This run uses the IHP SG13G2 PDK with a modified .lib file. The gates' delay, capacitance and power values were changed, so the results differ from those of the original IHP SG13G2. The other PDK files (.lef, .gds, wire RC) are unchanged.

--- src/rtl/shared_counter_arbiter.sv ---
// Round-robin arbiter that shares one up/down counter between NUM_REQ requesters.
// Optional macro SHARED_CNT_WRAP_EN: count wraps at the ends instead of saturating.
module shared_counter_arbiter #(
    parameter int WIDTH      = 8,
    parameter int NUM_REQ    = 4,
    parameter int INIT_VALUE = 0,
    localparam int ID_W      = (NUM_REQ > 1) ? $clog2(NUM_REQ) : 1
) (
    input  logic               clk,
    input  logic               rst,
    input  logic [NUM_REQ-1:0] req_valid,
    input  logic [NUM_REQ-1:0] req_dir,
    output logic [NUM_REQ-1:0] req_ready,
    input  logic               load_valid,
    input  logic [WIDTH-1:0]   load_value,
    output logic               load_ready,
    input  logic               hold,
    output logic               grant_valid,
    output logic [ID_W-1:0]    grant_id,
    output logic [WIDTH-1:0]   count,
    output logic               at_max,
    output logic               at_min,
    output logic               sat_pulse
);

    typedef enum logic [1:0] {
        ST_RUN,
        ST_SETTLE,
        ST_HOLD
    } state_t;

    state_t          state;
    state_t          state_next;
    logic [ID_W-1:0] ptr;
    logic [ID_W-1:0] ptr_next;
    logic [ID_W-1:0] cand;
    logic [ID_W-1:0] winner;
    logic            found;
    logic            accept;
    logic            win_dir;
    logic            blocked;

    // First valid requester at or above the pointer, wrapping past NUM_REQ-1.
    always_comb begin
        // NOTE: every always_comb output gets a default first so no path leaves it unassigned (no latch).
        found  = 1'b0;
        winner = '0;
        cand   = '0;
        for (int k = 0; k < NUM_REQ; k++) begin
            cand = ID_W'((int'(ptr) + k) % NUM_REQ);
            if (!found && req_valid[cand]) begin
                found  = 1'b1;
                winner = cand;
            end
        end
    end

    always_comb begin
        state_next = state;
        load_ready = 1'b0;
        req_ready  = '0;
        accept     = 1'b0;
        case (state)
            ST_RUN: begin
                if (hold) begin
                    state_next = ST_HOLD;
                end else if (load_valid) begin
                    load_ready = 1'b1;
                    state_next = ST_SETTLE;
                end else if (found) begin
                    accept    = 1'b1;
                    req_ready = NUM_REQ'(1) << winner;
                end
            end
            ST_SETTLE: state_next = hold ? ST_HOLD : ST_RUN;
            ST_HOLD:   state_next = hold ? ST_HOLD : ST_RUN;
            default:   state_next = ST_RUN;
        endcase
    end

    assign win_dir  = req_dir[winner];
    assign at_max   = &count;
    assign at_min   = ~|count;
    assign ptr_next = (winner == ID_W'(NUM_REQ - 1)) ? '0 : winner + 1'b1;

`ifdef SHARED_CNT_WRAP_EN
    assign blocked = 1'b0;
`else
    // A step past either end is swallowed and reported one cycle later.
    assign blocked = win_dir ? at_max : at_min;
`endif

    always_ff @(posedge clk or posedge rst) begin
        // NOTE: sequential state uses non-blocking assignments so every flop samples pre-edge values.
        if (rst) begin
            state <= ST_RUN;
        end else begin
            state <= state_next;
        end
    end

    always_ff @(posedge clk or posedge rst) begin
        if (rst) begin
            count       <= WIDTH'(INIT_VALUE);
            ptr         <= '0;
            grant_valid <= 1'b0;
            grant_id    <= '0;
            sat_pulse   <= 1'b0;
        end else begin
            grant_valid <= accept;
            sat_pulse   <= accept && blocked;
            if (accept) begin
                grant_id <= winner;
                ptr      <= ptr_next;
            end
            if (load_ready) begin
                count <= load_value;
            end else if (accept && !blocked) begin
                count <= win_dir ? count + 1'b1 : count - 1'b1;
            end
        end
    end

endmodule

--- config.mk ---
export PLATFORM = ihp-sg13g2
export DESIGN_NAME = shared_counter_arbiter
export DESIGN_NICKNAME = d
export VERILOG_FILES = /design/src/rtl/shared_counter_arbiter.sv
export SDC_FILE = /design/constraint.sdc
export NUM_CORES = 1
export LEC_CHECK = 0
export BUFFER_PORTS_ARGS = -buffer_cell sg13g2_buf_2
export CORE_UTILIZATION = 45
export DETAILED_ROUTE_END_ITERATION = 10
export GPL_TIMING_DRIVEN = 0
export LIB_FILES = /design/modified/sg13g2_stdcell_typ_1p20V_25C.lib
export PLACE_DENSITY = 0.74
export SETUP_SLACK_MARGIN = 0.5
export SYNTH_ARGS = -nofsm -noshare
export SYNTH_HDL_FRONTEND = slang
export SYNTH_SLANG_ARGS = --single-unit
--- constraint.sdc ---
create_clock -name clk -period 1.1 [get_ports clk]
set_clock_uncertainty 0.05 [all_clocks]
set_input_delay 0.22 -clock clk [delete_from_list [all_inputs] [get_ports clk]]
set_output_delay 0.22 -clock clk [all_outputs]
set_load 0.02 [all_outputs]
--- ihp-sg13g2_excerpts/config.mk ---
# From ihp-sg13g2/config.mk (excerpt)
# A value set with ?= is a default, which the design's own settings replace.
export DONT_USE_CELLS += \
sg13g2_lgcp_1 \
sg13g2_sighold \
sg13g2_slgcp_1 \
sg13g2_dfrbp_2
export IO_PLACER_V ?= Metal2
export IO_PLACER_H ?= Metal3
export MIN_ROUTING_LAYER    ?= Metal2
export MAX_ROUTING_LAYER    ?= Metal5
--- ihp-sg13g2_excerpts/tech.lef ---
# From ihp-sg13g2/lef/sg13g2_tech.lef (excerpt)
LAYER Metal2
  TYPE ROUTING ;
  DIRECTION VERTICAL ;
  PITCH 0.48 ;
  WIDTH 0.20 ;
END Metal2
LAYER Metal3
  TYPE ROUTING ;
  DIRECTION HORIZONTAL ;
  PITCH 0.42 ;
  WIDTH 0.20 ;
END Metal3
LAYER Metal4
  TYPE ROUTING ;
  DIRECTION VERTICAL ;
  PITCH 0.48 ;
  WIDTH 0.20 ;
END Metal4
LAYER Metal5
  TYPE ROUTING ;
  DIRECTION HORIZONTAL ;
  PITCH 0.42 ;
  WIDTH 0.20 ;
END Metal5
# From ihp-sg13g2/lef/sg13g2_stdcell.lef (excerpt)
SITE CoreSite
  CLASS CORE ;
  SIZE 0.48 BY 3.78 ;
END CoreSite
--- ihp-sg13g2_excerpts/setRC.tcl ---
# From ihp-sg13g2/setRC.tcl (excerpt)
# kohm/um and pF/um, for estimates until the routed wires are extracted.
set_layer_rc -layer Metal2 -resistance 2.53519E-03 -capacitance 1.69121E-04
set_layer_rc -layer Metal3 -resistance 1.54329E-03 -capacitance 1.82832E-04
set_layer_rc -layer Metal4 -resistance 6.31424E-04 -capacitance 1.66454E-04
set_layer_rc -layer Metal5 -resistance 6.84051E-04 -capacitance 8.57431E-05
set_wire_rc -signal -resistance 2.07259E-03 -capacitance 1.73072E-04
set_wire_rc -clock -resistance 2.48603E-03 -capacitance 1.44812E-04
--- ihp-sg13g2_excerpts/modified/cells.lib ---
/* modified .lib (not the original values) */
/* Excerpt of the modified library that the flow read. It holds, for a selection of cell families,
   the type with the most instances after synthesis of the first run. It also covers part of the
   worst setup path after layout of the first run. Some of that path's arcs have their delay table,
   with only the index points near the path's slews and loads. Further tables are examples, with
   their first few index points only. Everything else is left out. */
/* /design/modified/sg13g2_stdcell_typ_1p20V_25C.lib (modified) */
library (sg13g2_stdcell_typ_1p20V_25C) {
  delay_model : table_lookup;
  capacitive_load_unit (1,pf);
  leakage_power_unit : "1pW";
  time_unit : "1ns";
  voltage_unit : "1V";
  input_threshold_pct_fall : 50;
  input_threshold_pct_rise : 50;
  nom_voltage : 1.2;
  output_threshold_pct_fall : 50;
  output_threshold_pct_rise : 50;
  slew_lower_threshold_pct_fall : 20;
  slew_lower_threshold_pct_rise : 20;
  slew_upper_threshold_pct_fall : 80;
  slew_upper_threshold_pct_rise : 80;
  power_lut_template (POWER_7x7ds1) {
    variable_1 : input_transition_time;
    variable_2 : total_output_net_capacitance;
  }
  lu_table_template (TIMING_DELAY_7x7ds1) {
    variable_1 : input_net_transition;
    variable_2 : total_output_net_capacitance;
  }
  power_lut_template (passive_POWER_7x1ds1) {
    variable_1 : input_transition_time;
  }
  cell (sg13g2_a21oi_1) {
    area : 9.072;
    cell_leakage_power : 113.332;
    pin (Y) {
      direction : "output";
      function : "!((A1*A2)+B1)";
      timing () {
        related_pin : "A1";
        timing_sense : negative_unate;
        timing_type : combinational;
        cell_rise (TIMING_DELAY_7x7ds1) {
          index_1 ("0.0186, 0.0966, 0.174");
          index_2 ("0.001, 0.0234");
          values ( \
            "0.0328371, 0.125092", \
            "0.0508535, 0.147813", \
            "0.0607156, 0.166916" \
          );
        }
      }
    }
    pin (A1) {
      direction : "input";
      capacitance : 0.00295364;
    }
    pin (A2) {
      direction : "input";
      capacitance : 0.0029885;
    }
    pin (B1) {
      direction : "input";
      capacitance : 0.00282072;
    }
  }
  cell (sg13g2_and4_1) {
    area : 14.5152;
    cell_leakage_power : 173.176;
    pin (X) {
      direction : "output";
      function : "(A*B*C*D)";
      timing () {
        related_pin : "A";
        timing_sense : positive_unate;
        timing_type : combinational;
        cell_rise (TIMING_DELAY_7x7ds1) {
          index_1 ("0.0186, 0.0966");
          index_2 ("0.001, 0.0234, 0.039");
          values ( \
            "0.0625807, 0.108158, 0.13322", \
            "0.079123, 0.125077, 0.150095" \
          );
        }
      }
    }
    pin (A) {
      direction : "input";
      capacitance : 0.00213279;
    }
    pin (B) {
      direction : "input";
      capacitance : 0.00224621;
    }
    pin (C) {
      direction : "input";
      capacitance : 0.00224207;
    }
    pin (D) {
      direction : "input";
      capacitance : 0.00224924;
    }
  }
  cell (sg13g2_buf_1) {
    area : 7.2576;
    cell_leakage_power : 62.8807;
    pin (X) {
      direction : "output";
      function : "A";
    }
    pin (A) {
      direction : "input";
      capacitance : 0.00215022;
    }
  }
  cell (sg13g2_buf_2) {
    area : 9.072;
    pin (X) {
      direction : "output";
      function : "A";
      timing () {
        related_pin : "A";
        timing_sense : positive_unate;
        timing_type : combinational;
        cell_rise (TIMING_DELAY_7x7ds1) {
          index_1 ("0.0186, 0.0966, 0.174");
          index_2 ("0.001, 0.0468");
          values ( \
            "0.044294, 0.0996996", \
            "0.0738716, 0.130131", \
            "0.0930091, 0.150439" \
          );
        }
      }
    }
    pin (A) {
      direction : "input";
      capacitance : 0.0024883;
    }
  }
  cell (sg13g2_buf_4) {
    area : 14.5152;
    pin (X) {
      direction : "output";
      function : "A";
      timing () {
        related_pin : "A";
        timing_sense : positive_unate;
        timing_type : combinational;
        cell_fall (TIMING_DELAY_7x7ds1) {
          index_1 ("0.0186, 0.0966, 0.174");
          index_2 ("0.001, 0.0936");
          values ( \
            "0.0493312, 0.10005", \
            "0.0788776, 0.130393", \
            "0.0983747, 0.151539" \
          );
        }
      }
    }
    pin (A) {
      direction : "input";
      capacitance : 0.00351704;
    }
  }
  cell (sg13g2_buf_8) {
    area : 23.5872;
    pin (X) {
      direction : "output";
      function : "A";
      timing () {
        related_pin : "A";
        timing_sense : positive_unate;
        timing_type : combinational;
        cell_fall (TIMING_DELAY_7x7ds1) {
          index_1 ("0.0186, 0.0966");
          index_2 ("0.001, 0.1872");
          values ( \
            "0.0498022, 0.101581", \
            "0.0791564, 0.131891" \
          );
        }
      }
    }
    pin (A) {
      direction : "input";
      capacitance : 0.00813749;
    }
  }
  cell (sg13g2_dfrbpq_1) {
    area : 48.9888;
    cell_leakage_power : 484.99;
    pin (Q) {
      direction : "output";
      function : "IQ";
    }
    pin (CLK) {
      direction : "input";
      capacitance : 0.00240962;
      internal_power () {
        rise_power (passive_POWER_7x1ds1) {
          index_1 ("0.0186, 0.0966");
          values ( \
            "0.00629668, 0.00607648" \
          );
        }
      }
    }
    pin (D) {
      direction : "input";
      capacitance : 0.00123507;
    }
    pin (RESET_B) {
      direction : "input";
      capacitance : 0.00442539;
    }
    ff (IQ,IQN) {
      clear : "RESET_B'";
      clocked_on : "CLK";
      next_state : "D";
    }
  }
  cell (sg13g2_dfrbpq_2) {
    area : 50.8032;
    pin (Q) {
      direction : "output";
      function : "IQ";
      timing () {
        related_pin : "CLK";
        timing_sense : non_unate;
        timing_type : rising_edge;
        cell_fall (TIMING_DELAY_7x7ds1) {
          index_1 ("0.0186, 0.0966");
          index_2 ("0.001, 0.0468, 0.078");
          values ( \
            "0.106749, 0.146668, 0.169106", \
            "0.130799, 0.170671, 0.193133" \
          );
        }
      }
    }
    pin (CLK) {
      direction : "input";
      capacitance : 0.00241778;
    }
    pin (D) {
      direction : "input";
      capacitance : 0.00123825;
    }
    pin (RESET_B) {
      direction : "input";
      capacitance : 0.00446373;
    }
    ff (IQ,IQN) {
      clear : "RESET_B'";
      clocked_on : "CLK";
      next_state : "D";
    }
  }
  cell (sg13g2_inv_1) {
    area : 5.4432;
    cell_leakage_power : 61.7431;
    pin (Y) {
      direction : "output";
      function : "!(A)";
      timing () {
        related_pin : "A";
        timing_sense : negative_unate;
        timing_type : combinational;
        cell_rise (TIMING_DELAY_7x7ds1) {
          index_1 ("0.0186, 0.0966, 0.174");
          index_2 ("0.001, 0.0234");
          values ( \
            "0.0113106, 0.0466933", \
            "0.0219084, 0.0700585", \
            "0.0272026, 0.0885665" \
          );
        }
      }
    }
    pin (A) {
      direction : "input";
      capacitance : 0.00301082;
    }
  }
  cell (sg13g2_mux2_1) {
    area : 18.144;
    cell_leakage_power : 243.876;
    pin (X) {
      direction : "output";
      function : "(!S*A0)+(S*A1)";
      timing () {
        related_pin : "A0";
        timing_sense : positive_unate;
        timing_type : combinational;
        cell_rise (TIMING_DELAY_7x7ds1) {
          index_1 ("0.0186, 0.0966, 0.174");
          index_2 ("0.001, 0.0234, 0.039");
          values ( \
            "0.0419918, 0.0795274, 0.103121", \
            "0.0608677, 0.0985802, 0.122225", \
            "0.0737127, 0.1119, 0.135621" \
          );
        }
      }
      internal_power () {
        related_pin : "S";
        rise_power (POWER_7x7ds1) {
          index_1 ("0.0186, 0.0966, 0.174");
          index_2 ("0.001, 0.0234, 0.039");
          values ( \
            "0.00471992, 0.00491783, 0.00493213", \
            "0.00467242, 0.0048603, 0.00489067", \
            "0.0046562, 0.00480726, 0.00483929" \
          );
        }
      }
    }
    pin (A0) {
      direction : "input";
      capacitance : 0.00208541;
    }
    pin (A1) {
      direction : "input";
      capacitance : 0.00216346;
    }
    pin (S) {
      direction : "input";
      capacitance : 0.00378773;
    }
  }
  cell (sg13g2_nand2_1) {
    area : 7.2576;
    cell_leakage_power : 46.31;
    pin (Y) {
      direction : "output";
      function : "!(A*B)";
      timing () {
        related_pin : "A";
        timing_sense : negative_unate;
        timing_type : combinational;
        cell_rise (TIMING_DELAY_7x7ds1) {
          index_1 ("0.0186, 0.0966");
          index_2 ("0.001, 0.0234");
          values ( \
            "0.0127221, 0.0486418", \
            "0.0244751, 0.0725273" \
          );
        }
      }
    }
    pin (A) {
      direction : "input";
      capacitance : 0.00219331;
    }
    pin (B) {
      direction : "input";
      capacitance : 0.00226337;
    }
  }
  cell (sg13g2_nor2_1) {
    area : 7.2576;
    cell_leakage_power : 51.4126;
    pin (Y) {
      direction : "output";
      function : "!(A+B)";
    }
    pin (A) {
      direction : "input";
      capacitance : 0.00234132;
    }
    pin (B) {
      direction : "input";
      capacitance : 0.00224768;
    }
  }
  cell (sg13g2_nor3_2) {
    area : 16.3296;
    pin (Y) {
      direction : "output";
      function : "!(A+B+C)";
      timing () {
        related_pin : "C";
        timing_sense : negative_unate;
        timing_type : combinational;
        cell_rise (TIMING_DELAY_7x7ds1) {
          index_1 ("0.0186, 0.0966");
          index_2 ("0.001, 0.0468");
          values ( \
            "0.0328715, 0.180003", \
            "0.0493645, 0.200816" \
          );
        }
      }
    }
    pin (A) {
      direction : "input";
      capacitance : 0.00443496;
    }
    pin (B) {
      direction : "input";
      capacitance : 0.00442889;
    }
    pin (C) {
      direction : "input";
      capacitance : 0.00429032;
    }
  }
  cell (sg13g2_o21ai_1) {
    area : 9.072;
    cell_leakage_power : 93.7136;
    pin (Y) {
      direction : "output";
      function : "!((A1+A2)*B1)";
      timing () {
        related_pin : "A1";
        timing_sense : negative_unate;
        timing_type : combinational;
        cell_rise (TIMING_DELAY_7x7ds1) {
          index_1 ("0.0186, 0.0966, 0.174");
          index_2 ("0.001, 0.0234, 0.039");
          values ( \
            "0.0494627, 0.165484, 0.244928", \
            "0.0705577, 0.189464, 0.269117", \
            "0.0842742, 0.209986, 0.289931" \
          );
        }
      }
      internal_power () {
        related_pin : "B1";
        rise_power (POWER_7x7ds1) {
          index_1 ("0.0186, 0.0966");
          index_2 ("0.001, 0.0234, 0.039");
          values ( \
            "0.00155353, 0.00202463, 0.00201764", \
            "0.00141284, 0.00180812, 0.00184387" \
          );
        }
      }
    }
    pin (A1) {
      direction : "input";
      capacitance : 0.00293325;
    }
    pin (A2) {
      direction : "input";
      capacitance : 0.00290632;
    }
    pin (B1) {
      direction : "input";
      capacitance : 0.00279238;
    }
  }
  cell (sg13g2_or2_1) {
    area : 9.072;
    cell_leakage_power : 113.746;
    pin (X) {
      direction : "output";
      function : "(A+B)";
      timing () {
        related_pin : "B";
        timing_sense : positive_unate;
        timing_type : combinational;
        cell_fall (TIMING_DELAY_7x7ds1) {
          index_1 ("0.0186, 0.0966");
          index_2 ("0.001, 0.0234, 0.039");
          values ( \
            "0.0885968, 0.155319, 0.192251", \
            "0.121516, 0.18913, 0.226396" \
          );
        }
      }
    }
    pin (A) {
      direction : "input";
      capacitance : 0.00207375;
    }
    pin (B) {
      direction : "input";
      capacitance : 0.00192958;
    }
  }
  cell (sg13g2_or4_1) {
    area : 14.5152;
    pin (X) {
      direction : "output";
      function : "(A+B+C+D)";
      timing () {
        related_pin : "A";
        timing_sense : positive_unate;
        timing_type : combinational;
        cell_fall (TIMING_DELAY_7x7ds1) {
          index_1 ("0.0186, 0.0966");
          index_2 ("0.001, 0.0234");
          values ( \
            "0.191915, 0.281491", \
            "0.218885, 0.30844" \
          );
        }
      }
    }
    pin (A) {
      direction : "input";
      capacitance : 0.00217379;
    }
    pin (B) {
      direction : "input";
      capacitance : 0.00209761;
    }
    pin (C) {
      direction : "input";
      capacitance : 0.00207009;
    }
    pin (D) {
      direction : "input";
      capacitance : 0.00200112;
    }
  }
  cell (sg13g2_xnor2_1) {
    area : 14.5152;
    cell_leakage_power : 114.913;
    pin (Y) {
      direction : "output";
      function : "!(A^B)";
      timing () {
        related_pin : "A";
        timing_sense : non_unate;
        timing_type : combinational;
        cell_rise (TIMING_DELAY_7x7ds1) {
          index_1 ("0.0186, 0.0966, 0.174");
          index_2 ("0.001, 0.0234");
          values ( \
            "0.0342695, 0.117441", \
            "0.0516208, 0.137707", \
            "0.0623997, 0.155211" \
          );
        }
      }
    }
    pin (A) {
      direction : "input";
      capacitance : 0.00550935;
    }
    pin (B) {
      direction : "input";
      capacitance : 0.00498654;
    }
  }
}
# results with the modified .lib
==> Use of the excerpt's cells after synthesis of the first run <==
{ "synth_cells_by_type": {"columns": ["lib_cell", "n", "area_um2"], "rows": [
  ["dfrbpq_1", 16, 783.8],
  ["inv_1", 15, 81.6],
  ["o21ai_1", 14, 127.0],
  ["nand2_1", 12, 87.1],
  ["nor2_1", 10, 72.6],
  ["mux2_1", 6, 108.9],
  ["a21oi_1", 5, 45.4],
  ["xnor2_1", 4, 58.1],
  ["or2_1", 2, 18.1],
  ["buf_1", 2, 14.5],
  ["buf_8", 1, 23.6],
  ["and4_1", 1, 14.5],
  ["buf_4", 1, 14.5],
  ["or4_1", 1, 14.5],
  ["other types (17)", 42, 489.9],
  ["total", 132, 1954.1]
]} }

==> Worst setup path after layout of the first run, arc by arc <==
Extracted parasitics: loads include the wires, and delays are computed at the effective capacitance, not at the whole load.
{ "layout_path_start": {"path_type": "reg2out", "launch_clock_arrival_ns": 0.1354} }
{ "layout_arcs": {"columns": ["lib_cell", "pins", "edge_in_out", "wire_delay_in_ns", "in_slew_ns", "load_cap_pF", "cell_delay_ns", "out_arrival_ns"], "rows": [
  ["dfrbpq_2", "CLK to Q", "rise to fall", 0.0000, 0.0377, 0.0125, 0.1226, 0.2580],
  ["or4_1", "A to X", "fall to fall", 0.0002, 0.0208, 0.0065, 0.2146, 0.4728],
  ["or2_1", "B to X", "fall to fall", 0.0001, 0.0529, 0.0050, 0.1151, 0.5880],
  ["buf_4", "A to X", "fall to fall", 0.0000, 0.0344, 0.0135, 0.0622, 0.6502],
  ["buf_8", "A to X", "fall to fall", 0.0001, 0.0201, 0.0345, 0.0596, 0.7098],
  ["nor3_2", "C to Y", "fall to rise", 0.0005, 0.0218, 0.0051, 0.0468, 0.7571],
  ["buf_2", "A to X", "rise to rise", 0.0001, 0.0490, 0.0277, 0.0878, 0.8449]
]} }
{ "layout_path_end": {"arrival_time_ns": 0.8458, "required_ns": 0.8300, "setup_slack_ns": -0.0158} }

# results with the modified .lib
==> qor.txt, run 1 <==
status -> finished, violations left
failing checks -> setup timing
1st-iter DRT viols -> 116
Max Slew Vio Count -> 0
CP Cell Sequence -> or4_1 > or2_1 > buf_4 > buf_8 > nor3_2 > buf_2
deepest clock path buffer count -> 2
Yosys top cell area share -> 0.401
largest net degree at the start of global routing -> 9
maxcap violations -> 0
CTS hold repair buffers -> 0
WL Metal3 -> 2.21 mm
Detail Route Antenna Nets -> 0
Internal Pwr Total -> 1.34 mW
DP HPWL -> 3.50 mm
CP peak stage delay -> 210 ps
Leakage Power -> 66.3 nW
Cell Area, Synth -> 1950 um^2
delay-heaviest family, CP -> simple AND/OR/NAND/NOR gates
via count -> 1,431
max-fanout violation count -> 0
most frequent cell after synthesis -> dfrbpq_1
final core utilization -> 0.817
Sw Share -> 0.382
Power Total -> 2.16 mW
CP arrival -> 850 ps
area leader, netlist -> dfrbpq_1
IO Count -> 39
# DRC -> 0
Avg WL per Cell -> 27.5 um
Yosys Warn Count -> 1
TritonCTS Buffers -> 5
worst hold path type -> flip-flop to flip-flop
register bit total from synthesis -> 16
initial antenna violation count -> 0
Worst Max-Slew Pin Slew -> 127 ps
diode count -> 0
# rows -> 17
total gr overflow -> 0
tap cell count -> 0
first-pass GRT wire length -> 8.72 mm
Power Density -> 631 nW/um^2
Placement Cell Area -> 2410 um^2
clock latency on the worst-skew pair -> 150 ps
Synth Flop Type -> dfrbpq_1
CTS tree -> built
Die Span Y -> 101 um
CP max-delay cell -> or4_1
Core Box Area -> 4190 um^2
Net Switching -> 0.826 mW
setup ws final -> -15.8 ps
GP Congestion -> 0.479
unrepaired setup endpoints after global routing -> true
Final setup viols -> 2
Max Fclk -> 896 MHz
worst path bufs/invs -> 3
Total GRT Usage -> 0.0775
share of cells above drive strength 1 -> 0.436
Synth top cells by count -> dfrbpq_1 (16), inv_1 (15), o21ai_1 (14)
fin crit share -> 1.01
post-synth cell types -> 31
final layout net count -> 246
drt first pass iters -> 4
post-synth net total -> 152
post-synthesis sequential area ratio -> 0.401
Root Driver -> buf_2
VDD IR-drop max -> 0.00589 V
clk slew on worst S/H paths -> 40 ps
vias in the first global route -> 1,254
syn avg cell area -> 14.8 um^2
startpoint types -> flip-flop
full die area -> 10,200 um^2
synth-to-layout area growth -> 75.5%
cell area after layout -> 3430 um^2
number of port buffers -> 38
post-layout min period -> 1120 ps
clock share of power -> 0.112
number of H-tree levels -> 2
Relative slew margins -> 0.949
sequential fraction of design power -> 0.352
Setup TNS -> -31.4 ps
Die Span X -> 101 um
Comb pwr share -> 0.535
vias per cell -> 6.30
Initial Util -> 0.466
CP Capture Type -> primary output
Total Routed Length -> 6.25 mm
hold slack -> 128 ps
WS Path Type -> flip-flop to primary output
WP data required -> 830 ps
total clock sinks -> 16
Metal2 WL -> 3.59 mm
Hold Fails Final Rpt -> 0
main area contributors after synthesis -> dfrbpq_1 (40%), o21ai_1 (6.5%), mux2_1 (5.6%), nand2_1 (4.5%), inv_1 (4.2%)
Synth Instances -> 132
Metal4 Routed Length -> 445 um
CP max FO -> 5
final cells by class:
class                      instances  area (um^2)
clock buffer                       8         67.1
fill                             134          766
buffer                             4          107
multi-input combinational         96         1120
timing repair buffer              87         1230
sequential                        16          807
inverter                          16         96.2
per-stage QoR:
step           cells  setup WS, ps
6_report         227         -15.8
5_1_grt          227         -94.0
4_1_cts          211         -15.3
3_5_place_dp     178          -291
3_3_place_gp     170         -79.7
2_1_floorplan    132          34.6
what timing repair did:
action | 4_1_cts | 5_1_grt
setup endpoints to repair | 39 | 33
resized for setup | 61 | 15
setup buffers | 25 | 16
pin swaps | 19 | 13
routing by layer:
layer | vias up | track usage | share of wire
Metal5 | - | 0 | 0
Metal3 | 102 | 0.0965 | 0.35
Metal2 | 662 | 0.230 | 0.57
Metal1 | 667 | - | -
Metal4 | 0 | 0.00380 | 0.071
worst paths after layout:
kind                          start           end  slack (ps)  depth (start not counted)
min in group asynchronous       rst      count[2]         170                          2
hold reg to reg            state[1]      state[1]         130                          1
hold / removal             state[1]      state[1]         130                          1
setup / recovery           state[1]  req_ready[0]         -20                          6
setup reg to reg           state[1]      count[3]         -20                         12
max in group asynchronous       rst      count[0]         560                          4
power by group through the flow:
stage | sequential (mW) | combinational, mW | clock [mW]
2_1_floorplan | 0.770 | 0.346 | 0
3_3_place_gp | 0.717 | 0.598 | 0
3_5_place_dp | 0.698 | 0.672 | 0
4_1_cts | 0.744 | 1.02 | 0.240
5_1_grt | 0.782 | 1.24 | 0.266
6_report | 0.763 | 1.16 | 0.243
state kept, by name, summed over array words and instances, names as in the netlist:
name,count
grant_id,2
ptr,2
count,8
grant_valid,1
state,2
sat_pulse,1
kinds of logic (layout without fill, tap and decap cells):
kind of cell              count (synthesis)  count (layout)  synth area share
buffers and inverters                    20             115            0.0743
and+or+nand+nor                          57              57             0.265
xor gates and xnor gates                  5               5            0.0371
muxes                                     8               8            0.0854
DFF                                      16              16             0.401
AOI/OAI and AO/OA                        26              26             0.137
placed cells by master (no fill, tap or decap), types with 9 or more instances in the layout:
| cell | synthesis | layout |
|---|---|---|
| inv_1 | 15 | 13 |
| dfrbpq_2 | 0 | 13 |
| buf_1 | 2 | 37 |
| buf_2 | 0 | 31 |
| nand2_1 | 12 | 9 |
| buf_8 | 1 | 24 |
| o21ai_1 | 14 | 14 |
Note: power is estimated with default switching activity, not from simulation.
==> inputs of run 2 (changes only) <==
--- a/constraint.sdc
+++ b/constraint.sdc
@@ -4,2 +4,2 @@
 set_output_delay 0.22 -clock clk [all_outputs]
-set_load 0.02 [all_outputs]
+set_load 0.005 [all_outputs]
# results with the modified .lib
==> qor.txt, run 2 (synthesis gave the netlist of run 1 again) <==
CP max FO -> 5 (unchanged)
startpoint types -> primary input
WP data required -> 830 ps (about the same)
grt peak-use layer -> Metal2
Avg WL per Cell -> 27.2 um (-1.3%)
largest net degree at the start of global routing -> 9 (unchanged)
commonest cells after routing, fill and taps aside -> buf_1 (48), buf_2 (47), buf_8 (16), o21ai_1 (14), inv_1 (13)
CP arrival -> 840 ps (about the same)
first-pass GRT wire length -> 9.04 mm (+3.7%)
# rows -> 17 (unchanged)
Hold Fails Final Rpt -> 0 (unchanged)
deepest clock path buffer count -> 2 (unchanged)
via count -> 1,483 (+3.6%)
Root Driver -> buf_2
synth-to-layout area growth -> 71.2%
number of port buffers -> 38 (unchanged)
failing checks -> setup timing
number of H-tree levels -> 2 (unchanged)
Max Fclk -> 898 MHz (+0.15%)
clock latency on the worst-skew pair -> 160 ps (about the same)
Leakage Power -> 66.7 nW (+0.69%)
share of cells above drive strength 1 -> 0.418 (-0.0181)
vias in the first global route -> 1,347 (+7.4%)
TritonCTS Buffers -> 5 (unchanged)
IO Count -> 39 (unchanged)
Placement Cell Area -> 2400 um^2 (-0.45%)
1st-iter DRT viols -> 231 (+99%)
drt first pass iters -> 4 (unchanged)
WS Path Type -> primary input to primary output
CTS tree -> built
R2R cell count -> 11 (-1)
Metal3 usage -> 0.101 (+0.00417)
CP Capture Type -> primary output
Max Slew Vio Count -> 0 (unchanged)
diode count -> 0 (unchanged)
GP Congestion -> 0.496 (+3.5%)
status -> finished, violations left
Detail Route Antenna Nets -> 0 (unchanged)
Total GRT Usage -> 0.0820 (+0.00444)
DP HPWL -> 3.70 mm (+5.8%)
Total Routed Length -> 6.63 mm (+6.0%)
setup ws final -> -14.1 ps (+1.73 ps)
Core Box Area -> 4190 um^2 (unchanged)
final core utilization -> 0.798 (-0.0199)
full die area -> 10,200 um^2 (unchanged)
Die Span Y -> 101 um (unchanged)
Worst Max-Slew Pin Slew -> 125 ps (-1.95 ps)
most common cell after layout, fill and taps aside -> buf_1
hold slack -> 116 ps (-11.1 ps)
fin crit share -> 1.01 (-0.00157)
VDD IR-drop max -> 0.00700 V (+19%)
Relative slew margins -> 0.950 (about the same)
Metal2 usage -> 0.237 (+0.00761)
initial antenna violation count -> 0 (unchanged)
CTS hold repair buffers -> 0 (unchanged)
max reg flops -> 8 (unchanged)
tap cell count -> 0 (unchanged)
Metal4 Routed Length -> 712 um (+60%)
max-fanout violation count -> 0 (unchanged)
filler instances -> 147 (+9.7%)
# DRC -> 0 (unchanged)
WL Metal3 -> 2.36 mm (+6.6%)
Metal2 WL -> 3.52 mm (-1.9%)
total gr overflow -> 0 (unchanged)
Largest Register -> count
Die Span X -> 101 um (unchanged)
maxcap violations -> 0 (unchanged)
Hold Path Cell Cnt -> 3 (+2)
final layout net count -> 264 (+7.3%)
post-layout min period -> 1110 ps (-1.73 ps)
worst hold path type -> primary input to flip-flop
clk slew on worst S/H paths -> 50 ps (about the same)
Initial Util -> 0.466 (unchanged)
unrepaired setup endpoints after global routing -> true
Final setup viols -> 2 (unchanged)
Metal4 Usage GRT -> 0.0114 (+0.00761)
Power Density -> 584 nW/um^2 (-7.4%)
cell area after layout -> 3350 um^2 (-2.4%)
total clock sinks -> 16 (unchanged)
vias per cell -> 6.08 (-3.6%)
run 2: changes by cell type in the layout (fill, tap and decap cells not counted), sizes merged:
cell and delta:
buf +17
run 2: final timing paths:
| check | end | start | slack, ps |
|---|---|---|---|
| setup reg to reg | count[1] | state[0] | 0 |
| hold / removal | count[2] | load_value[2] | 120 |
| hold reg to reg | state[1] | state[1] | 150 |
| setup / recovery | req_ready[0] | hold | -10 |
| max in group asynchronous | count[1] | rst | 560 |
| min in group asynchronous | count[3] | rst | 170 |
run 2: worst max-delay path, cell delays in order:
cell	delay (ps)
buf_16	50
or4_1	230
or2_1	120
buf_4	60
buf_8	60
nor3_2	40
buf_2	60
run 2: layout make-up:
type | instances | area, um^2 | share of cell area
timing repair buffer | 105 | 1170 | 0.350
multi-input combinational | 96 | 1130 | 0.337
sequential | 16 | 802 | 0.240
inverter | 16 | 99.8 | 0.0298
buffer | 4 | 85.3 | 0.0255
clock buffer | 7 | 59.9 | 0.0179
run 2: report_power, final:
group          total [mW]  internal, mW  switching, mW
Combinational       0.996         0.529          0.467
Sequential          0.719         0.590          0.128
Clock               0.241        0.0943          0.146
run 2: per-stage QoR:
step / setup TNS, ps / std cells / power (mW) / setup slack, ps
after floorplan: 0 / 132 / 1.03 / 48.4
after global placement: -255 / 170 / 1.23 / -77.7
after detailed placement: -2210 / 178 / 1.29 / -309
after CTS: 0 / 218 / 1.69 / 5.68
after global routing: -287 / 244 / 2.08 / -59.0
final: -20.7 / 244 / 1.96 / -14.1
run 2: per-layer routing:
layer | up-vias | share of wire
Metal1 | 695 | -
Metal2 | 674 | 0.53
Metal3 | 111 | 0.36
Metal4 | 3 | 0.11
Metal5 | - | 0.0048
run 2: repair_timing:
action                                  CTS  global route
endpoints found under the setup margin   37            33
pin swaps                                21            17
setup buffers                            33            26
gates resized for setup                  48            24
==> inputs of run 3 (changes only) <==
GPL_TIMING_DRIVEN = default   (was 0)
PLACE_DENSITY = 0.72   (was 0.74)
clock period = 1.3 ns   (was 1.1 ns; I/O delays follow)
# results with the modified .lib
==> qor.txt, run 3 (synthesis gave the netlist of run 1 again) <==
VDD IR-drop max -> 0.00325 V (-54%)
unrepaired setup endpoints after global routing -> true
post-layout min period -> 1140 ps
CP peak stage delay -> 210 ps (-20 ps)
Largest Register -> count
CP Cell Sequence -> buf_16 > or4_1 > or2_2 > buf_8 > inv_8 > nand4_1 > buf_2 > buf_1 > nor2_2 > a221oi_1 > a22oi_1
CTS tree -> built
WP data required -> 1300 ps (+470 ps)
most common cell after layout, fill and taps aside -> buf_2
Max Slew Vio Count -> 0 (unchanged)
max reg flops -> 8 (unchanged)
Final setup viols -> 0 (-2)
maxcap violations -> 0 (unchanged)
status -> complete, no violations
share of cells above drive strength 1 -> 0.388 (-0.0301)
max-fanout violation count -> 0 (unchanged)
Max Fclk -> 877 MHz
final layout net count -> 254 (-3.8%)
diode count -> 0 (unchanged)
vias per cell -> 6.40 (+5.3%)
full die area -> 10,200 um^2 (unchanged)
number of H-tree levels -> 2 (unchanged)
Post-Layout Cell Count -> 232 (-4.9%)
number of port buffers -> 38 (unchanged)
drt first pass iters -> 4 (unchanged)
# rows -> 17 (unchanged)
# DRC -> 0 (unchanged)
Die Span Y -> 101 um (unchanged)
WS Path Type -> primary input to flip-flop
via count -> 1,485 (+0.13%)
Setup TNS -> 0 ps (+20.7 ps)
tap cell count -> 0 (unchanged)
vias in the first global route -> 1,319 (-2.1%)
Core Box Area -> 4190 um^2 (unchanged)
CTS hold repair buffers -> 0 (unchanged)
clk slew on worst S/H paths -> 40 ps (about the same)
first-pass GRT wire length -> 8.52 mm (-5.7%)
setup ws final -> 160 ps (+174 ps)
startpoint types -> primary input
largest net degree at the start of global routing -> 9 (unchanged)
Root Driver -> buf_2
Initial Util -> 0.466 (unchanged)
IO Count -> 39 (unchanged)
worst path bufs/invs -> 5 (+1)
Placed Cells -> 177 (-0.56%)
Leakage Power -> 72.1 nW (+8.0%)
DP Worst Slack -> 59.5 ps (+369 ps)
Relative slew margins -> 0.938 (-0.0121)
Die Span X -> 101 um (unchanged)
1st-iter DRT viols -> 201 (-13%)
CP max FO -> 4 (-1)
Detail Route Antenna Nets -> 0 (unchanged)
CP max-delay cell -> or4_1
Avg WL per Cell -> 26.8 um (-1.4%)
final core utilization -> 0.748 (-0.0493)
initial antenna violation count -> 0 (unchanged)
CP Capture Type -> flip-flop
commonest cells after routing, fill and taps aside -> buf_2 (47), buf_1 (43), o21ai_1 (14), inv_1 (12), dfrbpq_1 (11)
GP Congestion -> 0.478 (-3.6%)
fin crit share -> 0.877
worst hold path type -> flip-flop to flip-flop
Worst Max-Slew Pin Slew -> 156 ps (+30.3 ps)
clock latency on the worst-skew pair -> 130 ps (-30 ps)
Hold Fails Final Rpt -> 0 (unchanged)
Total Routed Length -> 6.22 mm (-6.2%)
delay-heaviest family, CP -> simple AND/OR/NAND/NOR gates
DP HPWL -> 3.34 mm (-9.8%)
deepest clock path buffer count -> 2 (unchanged)
CP arrival -> 1140 ps (+300 ps)
synth-to-layout area growth -> 60.6%
total clock sinks -> 16 (unchanged)
total gr overflow -> 0 (unchanged)
TritonCTS Buffers -> 5 (unchanged)
Power Density -> 485 nW/um^2 (-17%)
Total GRT Usage -> 0.0746 (-0.00736)
run 3: stage by stage:
| step | power (mW) | hold WS, ps | area [um^2] |
|---|---|---|---|
| finish | 1.52 | 136 | 3140 |
| global route | 1.62 | 139 | 3140 |
| CTS | 1.37 | 131 | 2830 |
| detailed placement | 1.06 | 124 | 2340 |
| global placement | 1.05 | 116 | 2340 |
| floorplan | 0.865 | 109 | 1970 |
run 3: cell type report:
| class | instances | area, um^2 |
|---|---|---|
| clock buffer | 5 | 45.4 |
| sequential | 16 | 793 |
| fill | 171 | 1060 |
| inverter | 16 | 105 |
| multi-input combinational | 96 | 1120 |
| timing repair buffer | 99 | 1080 |
run 3: power by group:
part,switching (mW),total [mW],internal (mW)
sequential,0.111,0.606,0.494
clock,0.0923,0.157,0.0646
combinational,0.375,0.761,0.386
run 3: timing repair:
item / in CTS / in global routing
setup buffers: 34 / 16
setup endpoints to repair: 18 / 20
endpoints found under the hold margin: 0 / 0
gates resized for setup: 29 / 25
pin swaps: 12 / 23
run 3: worst paths after layout:
check | start | end | slack, ps | cells past startpoint
setup / recovery | load_valid | count[7] | 160 | 11
hold / removal | state[0] | state[1] | 140 | 1
setup reg to reg | state[0] | count[7] | 190 | 10
hold reg to reg | state[0] | state[1] | 140 | 1
max in group asynchronous | rst | count[3] | 780 | 3
min in group asynchronous | rst | grant_id[1] | 230 | 2
run 3: layer usage:
layer | global-route usage | routed length [um] | vias up | share of wire
Metal5 | 0 | 27 | - | 0.0043
Metal4 | 0.00523 | 695 | 3 | 0.11
Metal3 | 0.0990 | 2400 | 102 | 0.39
Metal2 | 0.211 | 3090 | 699 | 0.50
Metal1 | - | - | 681 | -
